--- config.mk ---
export PLATFORM = ihp-sg13g2
export DESIGN_NAME = cache_req_arbiter_flat
export DESIGN_NICKNAME = d
export VERILOG_FILES = /design/src/rtl/cache_req_arbiter_if.sv /design/src/rtl/cache_req_arbiter.sv /design/src/flat_wrapper.sv
export SDC_FILE = /design/constraint.sdc
export NUM_CORES = 1
export LEC_CHECK = 0
export ABC_AREA = 1
export BUFFER_PORTS_ARGS = -buffer_cell sg13g2_buf_2
export CAP_MARGIN = 30
export CORE_ASPECT_RATIO = 1.25
export CORE_MARGIN = 30
export CORE_UTILIZATION = 53
export CTS_CLUSTER_SIZE = 7
export DETAILED_ROUTE_END_ITERATION = 7
export GPL_TIMING_DRIVEN = 0
export PLACE_DENSITY = 0.93
export SETUP_SLACK_MARGIN = 0.15
export SLEW_MARGIN = 20
export SYNTH_ARGS = -nofsm -noshare
export SYNTH_HDL_FRONTEND = slang
export SYNTH_SLANG_ARGS = --single-unit
--- constraint.sdc ---
create_clock -name clk -period 2.26 [get_ports clk]
set_input_delay 0.226 -clock clk [delete_from_list [all_inputs] [get_ports clk]]
set_output_delay 0.226 -clock clk [all_outputs]
set_load 0.02 [all_outputs]
--- src/rtl/cache_req_arbiter_if.sv ---
// ============================================================================
// Module      : cache_req_arbiter_if
// Description : Requester, response, cache-side and statistics signals of the
//               two-requester cache read arbiter.
// Revision    : 1.0 - initial release
// ============================================================================
`default_nettype none

interface cache_req_arbiter_if #(
    parameter int ADDR_WIDTH = 11,
    parameter int DATA_WIDTH = 32,
    parameter int CNT_WIDTH  = 16
);
    // Requester side
    logic                  req_a;
    logic [ADDR_WIDTH-1:0] addr_a;
    logic                  req_b;
    logic [ADDR_WIDTH-1:0] addr_b;
    logic                  gnt_a;
    logic                  gnt_b;

    // Response side
    logic                  resp_valid;
    logic                  resp_id;
    logic [DATA_WIDTH-1:0] resp_data;
    logic                  resp_l1_hit;
    logic                  resp_l2_hit;
    logic                  busy;

    // Cache system side
    logic [ADDR_WIDTH-1:0] cache_addr;
    logic                  cache_read;
    logic [DATA_WIDTH-1:0] cache_read_data;
    logic                  cache_l1_hit;
    logic                  cache_l2_hit;

    // Statistics
    logic [CNT_WIDTH-1:0]  l1_hit_cnt;
    logic [CNT_WIDTH-1:0]  l2_hit_cnt;
    logic [CNT_WIDTH-1:0]  miss_cnt;

    // The arbiter itself
    modport slave (
        input  req_a, addr_a, req_b, addr_b,
        input  cache_read_data, cache_l1_hit, cache_l2_hit,
        output gnt_a, gnt_b,
        output resp_valid, resp_id, resp_data, resp_l1_hit, resp_l2_hit, busy,
        output cache_addr, cache_read,
        output l1_hit_cnt, l2_hit_cnt, miss_cnt
    );

    // The environment: both requesters plus the cache system
    modport master (
        output req_a, addr_a, req_b, addr_b,
        output cache_read_data, cache_l1_hit, cache_l2_hit,
        input  gnt_a, gnt_b,
        input  resp_valid, resp_id, resp_data, resp_l1_hit, resp_l2_hit, busy,
        input  cache_addr, cache_read,
        input  l1_hit_cnt, l2_hit_cnt, miss_cnt
    );
endinterface

`default_nettype wire

--- src/rtl/cache_req_arbiter.sv ---
// ============================================================================
// Module      : cache_req_arbiter
// Description : Round-robin arbiter/sequencer issuing single-cycle reads from
//               two requesters into a two-level cache, with hit statistics.
// Revision    : 1.0 - initial release
// ============================================================================
`default_nettype none

module cache_req_arbiter #(
    parameter int ADDR_WIDTH = 11,
    parameter int DATA_WIDTH = 32,
    parameter int CNT_WIDTH  = 16
) (
    input  logic                 clk,
    input  logic                 rst_n,
    cache_req_arbiter_if.slave   bus
);

    localparam logic [1:0] S_IDLE    = 2'd0;
    localparam logic [1:0] S_ISSUE   = 2'd1;
    localparam logic [1:0] S_CAPTURE = 2'd2;
    localparam logic [1:0] S_PROMOTE = 2'd3;

    localparam logic [CNT_WIDTH-1:0] c_CNT_MAX = {CNT_WIDTH{1'b1}};

    logic [1:0]            r_state;
    logic [1:0]            w_next_state;

    logic                  r_last_b;
    logic                  r_id;
    logic [ADDR_WIDTH-1:0] r_cache_addr;

    logic                  r_resp_valid;
    logic                  r_resp_id;
    logic [DATA_WIDTH-1:0] r_resp_data;
    logic                  r_resp_l1;
    logic                  r_resp_l2;

    logic [CNT_WIDTH-1:0]  r_l1_cnt;
    logic [CNT_WIDTH-1:0]  r_l2_cnt;
    logic [CNT_WIDTH-1:0]  r_miss_cnt;

    logic                  w_any_req;
    logic                  w_pick_b;
    logic                  w_accept;
    logic                  w_capture;
    logic                  w_promote;

    logic                  w_gnt_a;
    logic                  w_gnt_b;
    logic                  w_cache_read;
    logic                  w_busy;

    // Under contention B wins only when A was granted last
    assign w_any_req = bus.req_a | bus.req_b;
    assign w_pick_b  = bus.req_b & (~bus.req_a | ~r_last_b);
    assign w_accept  = (r_state == S_IDLE) & w_any_req;
    assign w_capture = (r_state == S_CAPTURE);
    assign w_promote = bus.cache_l2_hit & ~bus.cache_l1_hit;

    // ------------------------------------------------------------------
    // State register
    // ------------------------------------------------------------------
    always_ff @(posedge clk) begin
        if (!rst_n) begin
            r_state <= S_IDLE;
        end else begin
            r_state <= w_next_state;
        end
    end

    // ------------------------------------------------------------------
    // Next-state logic
    // ------------------------------------------------------------------
    always_comb begin
        w_next_state = r_state;
        case (r_state)
            S_IDLE:    if (w_any_req) w_next_state = S_ISSUE;
            S_ISSUE:   w_next_state = S_CAPTURE;
            S_CAPTURE: w_next_state = w_promote ? S_PROMOTE : S_IDLE;
            S_PROMOTE: w_next_state = S_IDLE;
            default:   w_next_state = S_IDLE;
        endcase
    end

    // ------------------------------------------------------------------
    // Output logic
    // ------------------------------------------------------------------
    always_comb begin
        w_gnt_a      = 1'b0;
        w_gnt_b      = 1'b0;
        w_cache_read = 1'b0;
        w_busy       = 1'b1;
        case (r_state)
            S_IDLE: begin
                w_busy = 1'b0;
            end
            S_ISSUE: begin
                // The grant pulse coincides with the read pulse
                w_gnt_a      = ~r_id;
                w_gnt_b      = r_id;
                w_cache_read = 1'b1;
            end
            default: begin
                w_cache_read = 1'b0;
            end
        endcase
    end

    // ------------------------------------------------------------------
    // Grant bookkeeping and cache address
    // ------------------------------------------------------------------
    always_ff @(posedge clk) begin
        if (!rst_n) begin
            r_last_b     <= 1'b1;
            r_id         <= 1'b0;
            r_cache_addr <= '0;
        end else if (w_accept) begin
            r_last_b     <= w_pick_b;
            r_id         <= w_pick_b;
            r_cache_addr <= w_pick_b ? bus.addr_b : bus.addr_a;
        end
    end

    // ------------------------------------------------------------------
    // Response capture; fields hold until the next capture
    // ------------------------------------------------------------------
    always_ff @(posedge clk) begin
        if (!rst_n) begin
            r_resp_valid <= 1'b0;
            r_resp_id    <= 1'b0;
            r_resp_data  <= '0;
            r_resp_l1    <= 1'b0;
            r_resp_l2    <= 1'b0;
        end else begin
            r_resp_valid <= w_capture;
            if (w_capture) begin
                r_resp_id   <= r_id;
                r_resp_data <= bus.cache_read_data;
                r_resp_l1   <= bus.cache_l1_hit;
                r_resp_l2   <= bus.cache_l2_hit;
            end
        end
    end

    // ------------------------------------------------------------------
    // Saturating statistics; L1 takes precedence if both hit flags are set
    // ------------------------------------------------------------------
    always_ff @(posedge clk) begin
        if (!rst_n) begin
            r_l1_cnt   <= '0;
            r_l2_cnt   <= '0;
            r_miss_cnt <= '0;
        end else if (w_capture) begin
            if (bus.cache_l1_hit) begin
                if (r_l1_cnt != c_CNT_MAX) r_l1_cnt <= r_l1_cnt + 1'b1;
            end else if (bus.cache_l2_hit) begin
                if (r_l2_cnt != c_CNT_MAX) r_l2_cnt <= r_l2_cnt + 1'b1;
            end else begin
                if (r_miss_cnt != c_CNT_MAX) r_miss_cnt <= r_miss_cnt + 1'b1;
            end
        end
    end

    assign bus.gnt_a       = w_gnt_a;
    assign bus.gnt_b       = w_gnt_b;
    assign bus.cache_read  = w_cache_read;
    assign bus.busy        = w_busy;
    assign bus.cache_addr  = r_cache_addr;
    assign bus.resp_valid  = r_resp_valid;
    assign bus.resp_id     = r_resp_id;
    assign bus.resp_data   = r_resp_data;
    assign bus.resp_l1_hit = r_resp_l1;
    assign bus.resp_l2_hit = r_resp_l2;
    assign bus.l1_hit_cnt  = r_l1_cnt;
    assign bus.l2_hit_cnt  = r_l2_cnt;
    assign bus.miss_cnt    = r_miss_cnt;

endmodule

`default_nettype wire

--- src/flat_wrapper.sv ---
// flat-port wrapper written by rule: the top's interface ports become plain ports
module cache_req_arbiter_flat 
#(
    parameter int ADDR_WIDTH = 11,
    parameter int DATA_WIDTH = 32,
    parameter int CNT_WIDTH  = 16
)
  (clk, rst_n, bus_req_a, bus_addr_a, bus_req_b, bus_addr_b, bus_cache_read_data, bus_cache_l1_hit, bus_cache_l2_hit, bus_gnt_a, bus_gnt_b, bus_resp_valid, bus_resp_id, bus_resp_data, bus_resp_l1_hit, bus_resp_l2_hit, bus_busy, bus_cache_addr, bus_cache_read, bus_l1_hit_cnt, bus_l2_hit_cnt, bus_miss_cnt);
  cache_req_arbiter_if #(.ADDR_WIDTH(ADDR_WIDTH), .DATA_WIDTH(DATA_WIDTH), .CNT_WIDTH(CNT_WIDTH)) bus_i ();
  input  logic clk;
  input  logic rst_n;
  input wire logic [$bits(bus_i.req_a)-1:0] bus_req_a;
  input wire logic [$bits(bus_i.addr_a)-1:0] bus_addr_a;
  input wire logic [$bits(bus_i.req_b)-1:0] bus_req_b;
  input wire logic [$bits(bus_i.addr_b)-1:0] bus_addr_b;
  input wire logic [$bits(bus_i.cache_read_data)-1:0] bus_cache_read_data;
  input wire logic [$bits(bus_i.cache_l1_hit)-1:0] bus_cache_l1_hit;
  input wire logic [$bits(bus_i.cache_l2_hit)-1:0] bus_cache_l2_hit;
  output wire logic [$bits(bus_i.gnt_a)-1:0] bus_gnt_a;
  output wire logic [$bits(bus_i.gnt_b)-1:0] bus_gnt_b;
  output wire logic [$bits(bus_i.resp_valid)-1:0] bus_resp_valid;
  output wire logic [$bits(bus_i.resp_id)-1:0] bus_resp_id;
  output wire logic [$bits(bus_i.resp_data)-1:0] bus_resp_data;
  output wire logic [$bits(bus_i.resp_l1_hit)-1:0] bus_resp_l1_hit;
  output wire logic [$bits(bus_i.resp_l2_hit)-1:0] bus_resp_l2_hit;
  output wire logic [$bits(bus_i.busy)-1:0] bus_busy;
  output wire logic [$bits(bus_i.cache_addr)-1:0] bus_cache_addr;
  output wire logic [$bits(bus_i.cache_read)-1:0] bus_cache_read;
  output wire logic [$bits(bus_i.l1_hit_cnt)-1:0] bus_l1_hit_cnt;
  output wire logic [$bits(bus_i.l2_hit_cnt)-1:0] bus_l2_hit_cnt;
  output wire logic [$bits(bus_i.miss_cnt)-1:0] bus_miss_cnt;
  assign bus_i.req_a = bus_req_a;
  assign bus_i.addr_a = bus_addr_a;
  assign bus_i.req_b = bus_req_b;
  assign bus_i.addr_b = bus_addr_b;
  assign bus_i.cache_read_data = bus_cache_read_data;
  assign bus_i.cache_l1_hit = bus_cache_l1_hit;
  assign bus_i.cache_l2_hit = bus_cache_l2_hit;
  assign bus_gnt_a = bus_i.gnt_a;
  assign bus_gnt_b = bus_i.gnt_b;
  assign bus_resp_valid = bus_i.resp_valid;
  assign bus_resp_id = bus_i.resp_id;
  assign bus_resp_data = bus_i.resp_data;
  assign bus_resp_l1_hit = bus_i.resp_l1_hit;
  assign bus_resp_l2_hit = bus_i.resp_l2_hit;
  assign bus_busy = bus_i.busy;
  assign bus_cache_addr = bus_i.cache_addr;
  assign bus_cache_read = bus_i.cache_read;
  assign bus_l1_hit_cnt = bus_i.l1_hit_cnt;
  assign bus_l2_hit_cnt = bus_i.l2_hit_cnt;
  assign bus_miss_cnt = bus_i.miss_cnt;
  cache_req_arbiter #(.ADDR_WIDTH(ADDR_WIDTH), .DATA_WIDTH(DATA_WIDTH), .CNT_WIDTH(CNT_WIDTH)) u_core (.clk(clk), .rst_n(rst_n), .bus(bus_i));
endmodule
== Word-level counts from Yosys, hierarchy flattened ==
Index checks and enable logic that the tools add are counted.
Storage, ports and cells
  bits in registers: 99
  word-level logic and storage cells: 44
  output and inout bits: 99
  input bits: 60
Cells by class
  reductions and logical operators: 4
  bitwise operators: 10
  add/sub/neg operators: 3
  equal/unequal tests: 7
  muxes and demuxes: 8
Operator list (number)
  $add 16x1->16 const B: 3
  $ne 16x16->1 const B: 3
  $mux 11: 1
  $pmux 2 s4: 1
  $reduce_and 4->1: 2
  $not 1->1: 5
  $eq 2x2->1 const B: 2
  $mux 1: 4
  $mux 2: 2
  $and 1x1->1: 3
  $reduce_and 3->1: 1
  $eq 2x1->1 const B: 1
  $logic_not 2->1: 1
  $ne 2x1->1 const B: 1
  $or 1x1->1: 2

== Logic depth before layout (Yosys ltp) ==
Gate-level depths: netlist (run 1).
  depth in word-level cells: 4
  mapped depth: 17
  gate-level depth less buffers: 15

== Worst setup path after synthesis (run 1) ==
No wires, ideal clock.
  path kind: register to register
  from: reg u_core.r_miss_cnt[1], in the netlist u_core.bus.miss_cnt[1]
  to: reg u_core.r_miss_cnt[9], in the netlist u_core.bus.miss_cnt[9]
  buffers on the path: 1
  required time: 2142 ps
  stages on the path, launching flop included: 13
  setup slack: 544 ps
  library setup time: 118 ps
  data arrival time: 1598 ps
  cell sequence: dfrbpq_1 nand2_2 nor3_2 nand4_1 nor3_2 nand4_1 nor3_2 nand3_1 buf_4 nand2_2 inv_8 nor2_2 nor2_1
On the way
  cells in the longest elaborated chain, start to end: 2
  elaborated cells on any way between the ends: 3
  those cells by class: add/sub (1); eq/ne (1); reduce/logical (1)
Ends and longest elaborated chain
  start, declared: line cache_req_arbiter.sv:41  | logic [CNT_WIDTH-1:0] r_miss_cnt;
  start signal, assigned: line cache_req_arbiter.sv:160  | if (r_miss_cnt != c_CNT_MAX) r_miss_cnt <= r_miss_cnt + 1'b1;
  parallel branches: the longest is 2 deep, another holds $add 16x1->16
Parallel ways; which one is timed is not known.
A chain may end at the register's enable or synchronous reset.

== Worst setup path after layout (run 1) ==
  from: reg u_core.r_l2_cnt[0], in the netlist u_core.bus.l2_hit_cnt[0]
  to: reg u_core.r_l2_cnt[11], in the netlist u_core.bus.l2_hit_cnt[11]
On the way
  cells in the longest elaborated chain, start to end: 2
  elaborated cells on any way between the ends: 3
  those cells by class: add/sub (1); eq/ne (1); reduce/logical (1)
Ends and longest elaborated chain
  start, declared: line cache_req_arbiter.sv:40  | logic [CNT_WIDTH-1:0] r_l2_cnt;
  start signal, assigned: line cache_req_arbiter.sv:158  | if (r_l2_cnt != c_CNT_MAX) r_l2_cnt <= r_l2_cnt + 1'b1;
  parallel branches: the longest is 2 deep, another holds $add 16x1->16
Parallel ways; which one is timed is not known.

==> run_results.csv, run 1 <==
group,metric,value,unit
status,outcome,"complete, but fails checks",
status,violations,"max-fanout violations",
global_routing,first_global_vias,4774,
synth,yosysTopAreaCell,"dfrbpq_1",
timing,skew,0.00622,ns
clock_tree,cts_buffers,17,
timing,drv_slew,0,
timing,rsz0062_at_grt,"true",
placement,io_buffers,157,
floorplanning,core,0.0168,mm2
power_and_ir_drop,cellPowerDensity,367,mW/mm2
synth,synth-seq-cells,99,
placement,gp_routability_congestion,0.578,
placement,dp_cells,897,
setup_path,end_kind,"flop",
min_path,hp-class,"in -> reg",
floorplanning,num_rows,38,
power_and_ir_drop,power_frac_clock,35.3,%
power_and_ir_drop,ir_worst_vdd,10600,uV
placement,placed_area,0.0115,mm2
cells_and_area,fin_area,0.0124,mm2
floorplanning,start_util,54.3,%
timing,fin_crit_sh,86.6,%
cells_and_area,area_delta_synth_final,36.0,%
clock_tree,clk_latency,0.30,ns
timing,hold_viol_final,0,
synth,muxShareOfSynthArea,0,%
synth,synth_compound_area_share,14.6,%
routing,drtAntennaViolNets,0,
timing,clock.fmax,511,MHz
routing,drc_errors,0,
synth,synth_comb_area_leader,"simple AND/OR/NAND/NOR gates",
timing,fin_setup_tns,0,ns
routing,drt_iter0_drc,283,
clock_tree,cts.path.max_buffers,2,
setup_path,path_class,"reg -> reg",
synth,synth-xor-area-share,2.39,%
timing,slew_headroom,86.3,%
power_and_ir_drop,combPwrFrac,8.9,%
routing,metal2_length,12300,um
routing,wire_per_inst,24.4,um
clock_tree,cts_tree,"built",
synth,syn_area,0.00913,mm2
global_routing,grt_antenna_before_repair,0,
floorplanning,die_w,177,um
synth,syn_avg_cell_area,14.9,um2
power_and_ir_drop,power_frac_seq,55.8,%
placement,dp_hpwl,18600,um
timing,setup_viol,0,
routing,dr.pass1.iters,4,
timing,worstMarginPinSlew,0.345,ns
synth,synth_top_area_share,53.1,%
cells_and_area,area.sequential,0.00485,mm2
synth,synthSimpleGateAreaFrac,20.8,%
setup_path,start_kind,"flop",
setup_path,path_max_fanout,8,
floorplanning,io_pins,159,
power_and_ir_drop,p_leak,356,nW
floorplanning,die_y,207,um
clock_tree,hold_buffers,0,
global_routing,grt.total_usage,8.28,%
synth,yosys_warnings,1,
job,maxCapViolations,0,
power_and_ir_drop,internal_power,0.00372,W
cells_and_area,final_nets,989,
routing,num_vias,4906,
routing,vias_per_cell,5.22,
timing,period_minus_slack,1.96,ns
setup_path,worstPathRequired,2.44,ns
timing,fanout_violations,1,
clock_tree,path_clk_slew,0.03,ns
cells_and_area,diodes,0,
routing,wl_metal4,1360,um
clock_tree,root_buffer,"buf_8",
power_and_ir_drop,switching_share,18.2,%
global_routing,grt_pass1_wl,33500,um
synth,yosysSeqAreaShare,53.1,%
global_routing,grt_max_degree,17,
clock_tree,htree_levels,4,
floorplanning,die_area,0.0367,mm2
synth,synthTopCellsByArea,"dfrbpq_1 (53%), a21oi_1 (9.2%), nand2_1 (7.6%), o21ai_1 (5.3%), inv_1 (5.1%)",
power_and_ir_drop,power_switching,0.000830,W
synth,ys_types,27,
synth,synth_cells,611,
cells_and_area,layoutNonFillerInstCount,940,
cells_and_area,n_fill_cell,770,
floorplanning,n_tap_cell,0,
routing,wirelength,23000,um
setup_path,arrival,2.14,ns
routing,wl_metal3,9280,um
cells_and_area,drive_above_1_share,23.8,%
global_routing,grt_overflow,0,
clock_tree,cts_sinks,99,
cells_and_area,multi_input_area,0.00345,mm2
kinds of logic (layout without fill, tap and decap cells):
logic type,count (synthesis),count (layout)
other cells,1,99
simple gates,229,229
buf+inv,120,351
flops,99,99
compound gates,147,147
xor+xnor,15,15
layout by cell type (no fill, tap or decap), drive strengths merged, types with 3 or more instances in the layout:
cell type and n:
a21oi 93, buf 250, dfrbpq 99, inv 101, nand2 106, nand2b 3
nand3 35, nand4 4, nor2 70, nor3 6, o21ai 53, tiehi 99
xnor2 13
stage by stage:
| stage | worst slack [ns] | util [%] | hold WS [ns] | power [W] |
|---|---|---|---|---|
| 4_1_cts | 0.173 | 73.3 | 0.0645 | 0.00458 |
| 3_5_place_dp | 0.121 | 68.3 | 0.306 | 0.00296 |
| 2_1_floorplan | 0.544 | - | 0.287 | 0.00277 |
| 5_1_grt | 0.133 | 73.8 | 0.0668 | 0.00469 |
| 3_3_place_gp | 0.402 | 67.0 | 0.298 | 0.00293 |
| 6_report | 0.304 | 73.8 | 0.0933 | 0.00455 |
worst max-delay path: stages (launching register included):
cell and delay [ns]:
dfrbpq_1 0.22, nand2_2 0.07, nor2_1 0.10, nand2_2 0.08, nor2_1 0.10, nand2_2 0.08, nor2_1 0.10, nand2_2 0.11
nor2_2 0.10, nand3_1 0.12, nor2b_2 0.07, nand4_1 0.09, buf_2 0.13, nand2_2 0.05, buf_4 0.10, buf_2 0.12
nor2_1 0.06, nor2_1 0.08, nor2_1 0.04
sequential cells by signal (all words and copies together) (netlist names):
name / count
u_core.bus.cache_addr: 11
u_core.bus.l1_hit_cnt: 16
u_core.bus.l2_hit_cnt: 16
u_core.bus.miss_cnt: 16
u_core.bus.resp_data: 32
u_core.bus.resp_id: 1
u_core.bus.resp_l1_hit: 1
u_core.bus.resp_l2_hit: 1
u_core.bus.resp_valid: 1
u_core.r_id: 1
u_core.r_last_b: 1
u_core.r_state: 2
path summary, 6_finish.rpt:
path	start	end	slack, ns	cells past startpoint
worst max-delay path	u_core.bus.l2_hit_cnt[0]	u_core.bus.l2_hit_cnt[11]	0.30	18
worst min-delay path	bus_cache_read_data[14]	u_core.bus.resp_data[14]	0.09	3
worst max register to register	u_core.bus.l2_hit_cnt[0]	u_core.bus.l2_hit_cnt[11]	0.30	18
worst min register to register	u_core.r_last_b	u_core.r_last_b	0.31	2
final cells by class:
| cell class | count | share of cell area, % |
|---|---|---|
| multi-input combinational | 391 | 27.8 |
| clock buffer | 17 | 6.04 |
| buffer | 32 | 2.60 |
| timing repair buffer | 201 | 14.1 |
| clock inverter | 13 | 0.570 |
| tie | 99 | 5.79 |
| sequential | 99 | 39.1 |
| inverter | 88 | 4.02 |
layer usage:
metal,GRT usage (%),part of all wire (%)
Metal2,21.9,54
Metal3,11.7,40
Metal4,0.706,5.9
Metal5,0,0
power groups by stage:
stage / combinational, W / clock (W) / sequential [W]
floorplan: 0.000167 / 0 / 0.00260
global placement: 0.000374 / 0 / 0.00256
detailed placement: 0.000401 / 0 / 0.00256
CTS: 0.000404 / 0.00164 / 0.00254
global route: 0.000448 / 0.00170 / 0.00255
finish: 0.000406 / 0.00161 / 0.00254
cells in the mapped netlist:
cell type,n
a21oi_1,93
a22oi_1,1
and3_1,2
buf_1,21
buf_2,3
buf_4,5
buf_8,3
dfrbpq_1,99
inv_1,85
inv_2,1
inv_4,1
inv_8,1
nand2_1,95
nand2_2,11
nand2b_1,3
nand3_1,35
nand4_1,4
nor2_1,57
nor2_2,13
nor2b_2,2
nor3_1,2
nor3_2,4
o21ai_1,53
or2_1,1
tiehi,1
xnor2_1,13
xor2_1,2
timing repair:
| action | in CTS | in global routing |
|---|---|---|
| gates resized for setup | 0 | 6 |
| hold endpoints to repair | 0 | 0 |
| endpoints found under the setup margin | 8 | 30 |
| pin swaps | 2 | 4 |
| setup buffers | 2 | 11 |
(Power assumes the default switching activity.)
==> run 2, diff against run 1 <==
==> constraint.sdc (replaced) <==
create_clock -name clk -period 2.26 [get_ports clk]
set_input_delay 0.113 -clock clk [delete_from_list [all_inputs] [get_ports clk]]
set_output_delay 0.113 -clock clk [all_outputs]
set_load 0.02 [all_outputs]
==> run_results.csv, run 2 (same netlist as run 1, synthesis figures left out) <==
group,metric,value,unit
setup_path,path_class,"reg -> reg",
clock_tree,root_buffer,"buf_8",
setup_path,end_kind,"flop",
floorplanning,num_rows,38,
routing,vias_per_cell,5.53,
timing,fin_crit_sh,87.0,%
placement,io_buffers,157,
floorplanning,start_util,54.3,%
timing,whs,0.0173,ns
cells_and_area,final_nets,1030,
min_path,hold_path_depth,3,
cells_and_area,diodes,0,
timing,fin_setup_tns,0,ns
status,violations,"max-fanout violations",
timing,slew_headroom,86.1,%
floorplanning,die_w,177,um
placement,dp_hpwl,18600,um
floorplanning,die_y,207,um
cells_and_area,drive_above_1_share,22.8,%
routing,wirelength,26500,um
floorplanning,core,0.0168,mm2
cells_and_area,multi_input_area,0.00345,mm2
clock_tree,cts_sinks,99,
routing,num_vias,5428,
cells_and_area,final_common_cell,"buf_2",
global_routing,first_global_vias,5061,
clock_tree,cts.path.max_buffers,2,
floorplanning,n_tap_cell,0,
timing,drv_slew,0,
setup_path,reg2reg_depth,13,
clock_tree,cts_buffers,17,
clock_tree,path_clk_slew,0.03,ns
cells_and_area,final_cell_mix,"buf_2 (165), dfrbpq_1 (99), tiehi (99)",
power_and_ir_drop,p_leak,339,nW
floorplanning,io_pins,159,
timing,rsz0062_at_grt,"true",
cells_and_area,n_fill_cell,679,
clock_tree,htree_levels,4,
setup_path,path_max_fanout,8,
setup_path,start_kind,"flop",
timing,clock.fmax,508,MHz
global_routing,grt_antenna_before_repair,0,
global_routing,grt_pass1_wl,37900,um
routing,drtAntennaViolNets,0,
timing,layout_setup_ws,0.293,ns
floorplanning,die_area,0.0367,mm2
routing,drc_errors,0,
cells_and_area,fin_area,0.0131,mm2
clock_tree,cts_tree,"built",
clock_tree,clk_latency,0.30,ns
routing,dr.pass1.iters,4,
status,outcome,"complete, but fails checks",
timing,worstMarginPinSlew,0.348,ns
setup_path,arrival,2.14,ns
global_routing,grt_max_degree,17,
routing,wire_per_inst,27.0,um
power_and_ir_drop,ir_worst_vdd,12200,uV
placement,gp_routability_congestion,0.578,
timing,setup_viol,0,
min_path,hp-class,"in -> reg",
global_routing,grt_overflow,0,
cells_and_area,area_delta_synth_final,43.4,%
timing,skew,0.00662,ns
job,maxCapViolations,0,
placement,post-place-ws,0.121,ns
cells_and_area,largest_reg_flops,32,
routing,drt_iter0_drc,446,
timing,fanout_violations,1,
setup_path,worstPathRequired,2.43,ns
power_and_ir_drop,cellPowerDensity,354,mW/mm2
placement,placed_area,0.0115,mm2
global_routing,grt.total_usage,9.48,%
timing,period_minus_slack,1.97,ns
cells_and_area,area.sequential,0.00485,mm2
timing,hold_viol_final,0,
## run 2: metrics by stage
stage          total power (W)  util (%)  instances
6_report               0.00464      77.8        981
3_5_place_dp           0.00296      68.3        897
4_1_cts                0.00462      77.1        969
2_1_floorplan          0.00277         -        709
5_1_grt                0.00476      77.8        981
3_3_place_gp           0.00293      67.0        866
## run 2: path summary, 6_finish.rpt
path                                        startpoint                       end  slack, ns
worst max-delay path            u_core.bus.miss_cnt[1]    u_core.bus.miss_cnt[8]       0.29
worst min-delay path                     bus_addr_b[0]  u_core.bus.cache_addr[0]       0.02
worst max register to register  u_core.bus.miss_cnt[1]    u_core.bus.miss_cnt[8]       0.29
worst min register to register  u_core.bus.miss_cnt[3]    u_core.bus.miss_cnt[3]       0.32
## run 2: cell type report
type / count / share of cell area [%]
plain buffers: 32 / 2.47
tie cells: 99 / 5.49
multi-input cells: 391 / 26.4
flip-flops and latches: 99 / 37.1
clock inverters: 13 / 0.541
repair buffers: 242 / 18.5
inverters: 88 / 3.81
clock buffers: 17 / 5.73
## run 2: what timing repair did
item / 4_1_cts / 5_1_grt
resized for setup: 0 / 6
endpoints found under the setup margin: 8 / 30
endpoints found under the hold margin: 40 / 1
setup buffers: 2 / 11
pin swaps: 2 / 4
gates cloned: 0 / 0
hold buffers: 40 / 1
## run 2: where the power goes
part / internal, W / switching, W
sequential: 0.00250 / 0.0000437
combinational: 0.000185 / 0.000284
clock: 0.00108 / 0.000547
## run 2: critical path: stages (launching register included)
cell and delay, ns:
dfrbpq_1 0.24, nand2_2 0.10, nor3_2 0.15, nand4_1 0.21, nor3_2 0.19, nand4_1 0.20
nor3_2 0.15, nand3_1 0.09, buf_4 0.11, buf_8 0.08, buf_1 0.14, nand3_1 0.06
nand2_1 0.06, nor2_1 0.06
## run 2: routing by layer
layer / routed length (um) / global-route usage [%]
Metal4: 2380 / 1.28
Metal5: 57 / 0
Metal2: 14100 / 25.9
Metal3: 10000 / 12.4
